===== config.mk =====
export PLATFORM = asap7
export DESIGN_NAME = program_loader
export DESIGN_NICKNAME = d
export VERILOG_FILES = /design/src/rtl/program_loader.sv
export SDC_FILE = /design/constraint.sdc
export NUM_CORES = 1
export LEC_CHECK = 0
export ABC_AREA = 1
export BUFFER_PORTS_ARGS = -buffer_cell BUFx2_ASAP7_75t_R
export CORE_MARGIN = 2.5
export CORE_UTILIZATION = 57
export CORNER = BC
export DETAILED_ROUTE_END_ITERATION = 10
export PLACE_DENSITY = 0.88
export SLEW_MARGIN = 20
export SYNTH_ARGS = -nofsm -noshare
export SYNTH_HDL_FRONTEND = slang
export SYNTH_SLANG_ARGS = --single-unit

===== constraint.sdc =====
# times in ps, capacitances in fF
create_clock -name clk -period 540 [get_ports clk]
set_input_delay 81 -clock clk [delete_from_list [all_inputs] [get_ports clk]]
set_output_delay 81 -clock clk [all_outputs]
set_load 10 [all_outputs]

===== src/rtl/program_loader.sv =====
// program_loader: boot sequencer for a small processor core.
// Clears the register file, streams a program into instruction memory,
// holds the core in reset for a fixed number of cycles, then runs it for a
// cycle budget (or until stopped) while counting elapsed run cycles.
//
// Ports
//   clk, reset        : clock, asynchronous active-low reset
//   start, stop       : begin boot sequence / end run early
//   ld_valid/ld_data/ld_last, ld_ready : program load stream (valid/ready)
//   imem_we/imem_addr/imem_wdata       : instruction-memory write port
//   rf_we/rf_addr/rf_wdata             : register-file clear port
//   core_reset        : active-high reset to the core (low only in RUN)
//   cycle_count       : RUN cycles elapsed (saturating)
//   busy, done, error : status flags
module program_loader #(
    parameter int unsigned DWIDTH     = 32,
    parameter int unsigned AWIDTH     = 32,
    parameter int unsigned IMEM_DEPTH = 256,
    parameter int unsigned NUM_REGS   = 32,
    parameter int unsigned RESET_HOLD = 2,
    parameter int unsigned RUN_CYCLES = 95,
    localparam int unsigned RW        = (NUM_REGS > 1) ? $clog2(NUM_REGS) : 1
) (
    input  logic              clk,
    input  logic              reset,
    input  logic              start,
    input  logic              stop,
    input  logic              ld_valid,
    input  logic [DWIDTH-1:0] ld_data,
    input  logic              ld_last,
    output logic              ld_ready,
    output logic              imem_we,
    output logic [AWIDTH-1:0] imem_addr,
    output logic [DWIDTH-1:0] imem_wdata,
    output logic              rf_we,
    output logic [RW-1:0]     rf_addr,
    output logic [DWIDTH-1:0] rf_wdata,
    output logic              core_reset,
    output logic [31:0]       cycle_count,
    output logic              busy,
    output logic              done,
    output logic              error
);

    // Word counter must be able to reach IMEM_DEPTH to detect overflow.
    localparam int unsigned WCW = $clog2(IMEM_DEPTH + 1);
    localparam int unsigned HCW = (RESET_HOLD > 1) ? $clog2(RESET_HOLD) : 1;

    typedef enum logic [2:0] {
        S_IDLE,
        S_CLR_RF,
        S_LOAD,
        S_HOLD,
        S_RUN,
        S_DONE,
        S_ERR
    } state_e;

    state_e           state_q, state_d;
    logic [RW-1:0]    rf_cnt_q, rf_cnt_d;
    logic [WCW-1:0]   word_cnt_q, word_cnt_d;
    logic [HCW-1:0]   hold_cnt_q, hold_cnt_d;
    logic [31:0]      cycle_cnt_q, cycle_cnt_d;
    logic             imem_we_c;

    logic ld_ready_q, rf_we_q, core_reset_q, busy_q, done_q, error_q;

    // State and counter registers; status flags are decoded from the next state.
    always_ff @(posedge clk or negedge reset) begin
        if (!reset) begin
            state_q      <= S_IDLE;
            rf_cnt_q     <= '0;
            word_cnt_q   <= '0;
            hold_cnt_q   <= '0;
            cycle_cnt_q  <= '0;
            ld_ready_q   <= 1'b0;
            rf_we_q      <= 1'b0;
            core_reset_q <= 1'b1;
            busy_q       <= 1'b0;
            done_q       <= 1'b0;
            error_q      <= 1'b0;
        end else begin
            state_q      <= state_d;
            rf_cnt_q     <= rf_cnt_d;
            word_cnt_q   <= word_cnt_d;
            hold_cnt_q   <= hold_cnt_d;
            cycle_cnt_q  <= cycle_cnt_d;
            ld_ready_q   <= (state_d == S_LOAD);
            rf_we_q      <= (state_d == S_CLR_RF);
            core_reset_q <= (state_d != S_RUN);
            busy_q       <= (state_d == S_CLR_RF) || (state_d == S_LOAD) ||
                            (state_d == S_HOLD)   || (state_d == S_RUN);
            done_q       <= (state_d == S_DONE);
            error_q      <= (state_d == S_ERR);
        end
    end

    // Next-state and counter logic.
    always_comb begin
        state_d     = state_q;
        rf_cnt_d    = rf_cnt_q;
        word_cnt_d  = word_cnt_q;
        hold_cnt_d  = hold_cnt_q;
        cycle_cnt_d = cycle_cnt_q;
        imem_we_c   = 1'b0;

        case (state_q)
            S_IDLE, S_DONE, S_ERR: begin
                if (start) begin
                    state_d     = S_CLR_RF;
                    rf_cnt_d    = '0;
                    word_cnt_d  = '0;
                    hold_cnt_d  = '0;
                    cycle_cnt_d = '0;
                end
            end
            S_CLR_RF: begin
                if (rf_cnt_q == RW'(NUM_REGS - 1)) begin
                    state_d = S_LOAD;
                end else begin
                    rf_cnt_d = rf_cnt_q + RW'(1);
                end
            end
            S_LOAD: begin
                // A valid word with memory already full is an overflow, not a write.
                if (ld_valid) begin
                    if (word_cnt_q == WCW'(IMEM_DEPTH)) begin
                        state_d = S_ERR;
                    end else begin
                        imem_we_c  = 1'b1;
                        word_cnt_d = word_cnt_q + WCW'(1);
                        if (ld_last) begin
                            state_d = S_HOLD;
                        end
                    end
                end
            end
            S_HOLD: begin
                if (hold_cnt_q == HCW'(RESET_HOLD - 1)) begin
                    state_d = S_RUN;
                end else begin
                    hold_cnt_d = hold_cnt_q + HCW'(1);
                end
            end
            S_RUN: begin
                // The current cycle is counted whether the run ends by stop or budget.
                if (cycle_cnt_q != '1) begin
                    cycle_cnt_d = cycle_cnt_q + 32'd1;
                end
                if (stop) begin
                    state_d = S_DONE;
                end else if ((RUN_CYCLES != 0) && (cycle_cnt_q == 32'(RUN_CYCLES - 1))) begin
                    state_d = S_DONE;
                end
            end
            default: begin
                state_d = S_IDLE;
            end
        endcase
    end

    assign ld_ready    = ld_ready_q;
    assign imem_we     = imem_we_c;
    assign imem_addr   = AWIDTH'(word_cnt_q);
    assign imem_wdata  = ld_data;
    assign rf_we       = rf_we_q;
    assign rf_addr     = rf_cnt_q;
    assign rf_wdata    = '0;
    assign core_reset  = core_reset_q;
    assign cycle_count = cycle_cnt_q;
    assign busy        = busy_q;
    assign done        = done_q;
    assign error       = error_q;

endmodule


Word level (Yosys, flattened, before mapping):

Cells that the tools add are included.
Widths: inputs -> output; s select.

* equality and inequality tests: 22
* muxes and demuxes: 25
* $add $sub $neg: 4
* reduce and logical (&&, ||, !) cells: 13

Operators by type and width (count)
* $mux 32: 2
* $pmux 32 s2: 1
* $add 32x1->32 const B: 1
* $eq 32x7->1 const B: 1
* $ne 32x32->1 const B: 1
* $mux 9: 3
* $mux 3: 8
* $eq 3x3->1 const B: 6
* $pmux 9 s2: 1
* $pmux 3 s5: 1
* $eq 3x2->1 const B: 4
* $mux 5: 2
* $ne 2x2->1 const B: 5
* $pmux 5 s2: 1
* $add 9x1->9 const B: 1
* $eq 9x9->1 const B: 1
* $reduce_bool 2->1: 4
* $eq 3x1->1 const B: 2
* $reduce_and 3->1: 2
* $add 5x1->5 const B: 1
* $eq 5x5->1 const B: 1
* $mux 1: 5
* $reduce_and 4->1: 1
* $logic_not 3->1: 1
* other kinds (6): 8

* flip-flop bits (word level): 56
* word-level logic and storage cells: 75

Logic depth before layout (Yosys ltp):

* word-level depth: 8
* mapped depth: 12

Worst setup path after synthesis:

Ideal clock, no wire load.

* path type: flip-flop to output port
* from: reg state_q[1]
* to: out imem_we
* cell stages (with the launch flop): 7
* setup slack: 304.8 ps
* data arrival time: 154.2 ps
* path through: DFFASRHQNx1 -> INVx2 -> AND3x1 -> BUFx3 -> NAND2x1 -> INVx2 -> AND2x4

* cells in the longest elaborated chain, start to end: 2

Ends and longest elaborated chain
* start, declared: RTL line 59 `state_e state_q, state_d;`
* start signal, assigned: RTL line 83 `state_q <= state_d;`
* $eq 3x2->1: RTL line 107 `case (state_q)`
* $mux 1: RTL line 107
* end, declared: RTL line 32 `output logic imem_we,`

No other way between the ends.

Final worst setup path:

* from: reg state_q[0]
* to: reg cycle_cnt_q[0] (netlist: cycle_count[0])

* cells in the longest elaborated chain, start to end: 4
* elaborated cells between the ends (all ways): 10
* those cells by class: eq/ne (5); mux (1); reduce/logical (4)

Ends and longest elaborated chain
* $eq 3x3->1 / $logic_not 3->1 (equally long branches): RTL line 107
* $reduce_or 3->1: RTL line 107
* $ne 2x2->1 (no line) / $reduce_bool 2->1 (equally long branches)
* $reduce_and 3->1 (no line)
* end signal, assigned: RTL line 87 `cycle_cnt_q <= cycle_cnt_d;`
* end, declared: RTL line 63 `logic [31:0] cycle_cnt_q, cycle_cnt_d;`

Parallel ways exist; a longest one is shown, timed or not.
A chain may end at the register's enable or synchronous reset.

==> flow_metrics.tcl <==
set metrics [dict create \
    status "finished, final reports clean" \
    finalHoldViolations 0 \
    synth.most_common_cell "BUFx2" \
    m2_length_um 414 \
    slew_headroom 0.334 \
    ant_nets 0 \
    grt_pass1_vias 4105 \
    start_util 0.588 \
    post-cts-setup-buffer-count 0 \
    dr.pass1.iters 4 \
    wl_m4_um 173 \
    yosys_warnings 1 \
    syn_area_um2 66.6 \
    path_cells "NAND3x2 -> INVx2 -> OAI22x1 -> NOR2x2 -> OAI21x1" \
    clock-sinks 56 \
    tightest_slew_ps 213 \
    post-route-drc-count 0 \
    async_flop_share 1.00 \
    vias 4389 \
    ys.flop_type "DFFASRHQNx1" \
    insertion_delay_ps 45 \
    ir_worst_vdd_mv 2.69 \
    syn2layout_area_growth_pct 5.34 \
    gp_congestion 0.562 \
    ys_types 37 \
    clk_pin_slew_ps 24 \
    coreArea_um2 113 \
    synth-seq-area-share 0.319 \
    rsz0062_at_grt "false" \
    final_cell_count_no_fill 689 \
    ctsHoldBuffers 0 \
    cpPeakStageDelay_ps 72 \
    gr-total-overflow 0 \
    cts-root-buf "BUFx4" \
    worstPathArrival_ps 410 \
    grt_max_degree 57 \
    ioPinCount 178 \
    synth_seq_cells 56 \
    nNetsFinal 648 \
    drv_slew 0 \
    syn_area_per_cell_um2 0.121 \
    synth_top_area_frac 0.319 \
    crit_type "flop to flop" \
    setup-tns-final_ps 0 \
    cts-htree-levels 2 \
    dp_slack_ps 179 \
    port-buffer-count 58 \
    synthTopCellsByCount "BUFx2 (105), INVx1 (66), NAND2x1 (62)" \
    critical-path-slowest-cell "NAND3x2" \
    wl_per_cell_um 2.00 \
    setup_viol 0 \
    wl_um 1380 \
    die_area_um2 250 \
    yosysTopAreaCell "DFFASRHQNx1" \
    power_density_nw_per_um2 9200 \
    yosys-top-cells-area "DFFASRHQNx1 (32%), BUFx2 (12%), OAI21x1 (9.3%), NAND2x1 (8.1%), NOR2x1 (6.6%)" \
    drt_iter0_drc 97 \
    p_sw_uw 363 \
    die_x_um 15.8 \
    cts_buffer_depth 2 \
    row_count 39 \
    diodes 0 \
    max_freq_mhz 2640 \
    fillers 656 \
    end_kind "flop" \
    grt_pass1_wl_um 2120 \
    hp-class "flop to flop" \
    start_kind "flop" \
    layout_setup_ws_ps 161 \
    hold-worst-slack_ps 41.3 \
    skew_ps 3.70 \
    dp_hpwl_um 1150 \
    die_height_um 15.8 \
    cap_violations 0 \
    drt-vias-per-instance 6.37 \
    post_cts_resized 0 \
    critPathRequiredTime_ps 571 \
    cts_buffers 5 \
    power.share.switching 0.563 \
    track_usage 0.0647 \
    netlist_instances 550 \
    dp_cells 681 \
    reg2reg_setup_slack_ps 161 \
    cts_tree "built" \
    power.internal_uw 282 \
    routed-wl-m3_um 678 \
    power_frac_comb 0.577 \
    p_leak_nw 33.7 \
    path_max_fanout 28 \
    period_minus_slack_ps 379 \
    finalCritPeriodShare 0.702 \
    p_clk_frac 0.142 \
    seqPwrFrac 0.281 \
    drive_gt1_frac 0.213 \
]
==> state kept, by name (all words and copies together) (netlist names) <==
name and count:
rf_addr 5, rf_we 1, core_reset 1, done 1, ld_ready 1, busy 1, error 1, cycle_count 32
hold_cnt_q 1, word_cnt_q 9, state_q 3
==> layer usage <==
layer,up-vias,share of wire,global-route usage
M1,1638,-,-
M2,2316,0.30,0.120
M3,288,0.49,0.136
M4,131,0.13,0.0349
M5,16,0.080,0.0243
M6,0,0.0014,0.00194
M7,-,0,0
==> stage by stage <==
stage / area (um^2) / util / power [mW]
after floorplan: 71.3 / - / 0.552
after global placement: 69.0 / 0.610 / 0.552
after detailed placement: 69.0 / 0.610 / 0.557
after CTS: 70.1 / 0.620 / 0.646
after global routing: 70.1 / 0.620 / 0.667
final: 70.1 / 0.620 / 0.645
==> worst paths after layout <==
| path | start | to | depth (start not counted) |
|---|---|---|---|
| min | cycle_count[3] | cycle_count[3] | 1 |
| min reg2reg | cycle_count[3] | cycle_count[3] | 1 |
| max | state_q[0] | cycle_count[0] | 5 |
| max reg2reg | state_q[0] | cycle_count[0] | 5 |
| max in group asynchronous | reset | core_reset | 1 |
| min in group asynchronous | reset | cycle_count[21] | 1 |
==> worst max-delay path: cells and delay by family (launching register included) <==
family	cells	cell delay (ps)
compound gates	2	81
buf+inv	1	50
flops	1	67
simple gates	2	137
==> power groups by stage <==
stage	Sequential, mW	Clock [mW]	Combinational, mW
5_1_grt	0.184	0.0962	0.387
3_5_place_dp	0.185	0	0.373
2_1_floorplan	0.170	0	0.381
4_1_cts	0.181	0.0916	0.374
3_3_place_gp	0.184	0	0.369
6_report	0.181	0.0914	0.372
==> layout by cell type (no fill, tap or decap), types with 5 or more instances in the layout <==
master	n
INVx1	66
AO21x1	10
AND3x1	20
NAND2x1	62
TIEHIx1	56
BUFx2	59
DFFASRHQNx1	56
NAND3x1	7
NOR3x1	6
INVx2	11
BUFx4	5
NOR2x1	50
AOI21x1	12
OAI22x1	17
XOR2x2	18
OAI21x1	53
AND2x2	17
NOR2x2	5
TIELOx1	55
OR4x1	5
==> area by class of cell <==
cell class              count  area [um^2]  share of cell area
clock buffers               7        0.816              0.0116
clock inverters             1        0.321             0.00457
inverters                  77         3.53              0.0503
multi-input cells         301         32.9               0.469
flip-flops and latches     56         21.2               0.303
well taps                  78         2.27              0.0324
tie cells                 111         4.86              0.0692
repair buffers             58         4.23              0.0603
==> logic make-up (layout without fill, tap and decap cells) <==
logic type	count (synthesis)	count (layout)	share of synthesized area
simple gates	185	185	0.275
compound gates	97	97	0.173
buf+inv	191	143	0.186
xor+xnor	19	19	0.0458
other cells	2	111	0.00131
flops	56	56	0.319
No activity file was read; power rests on OpenSTA's default activity.
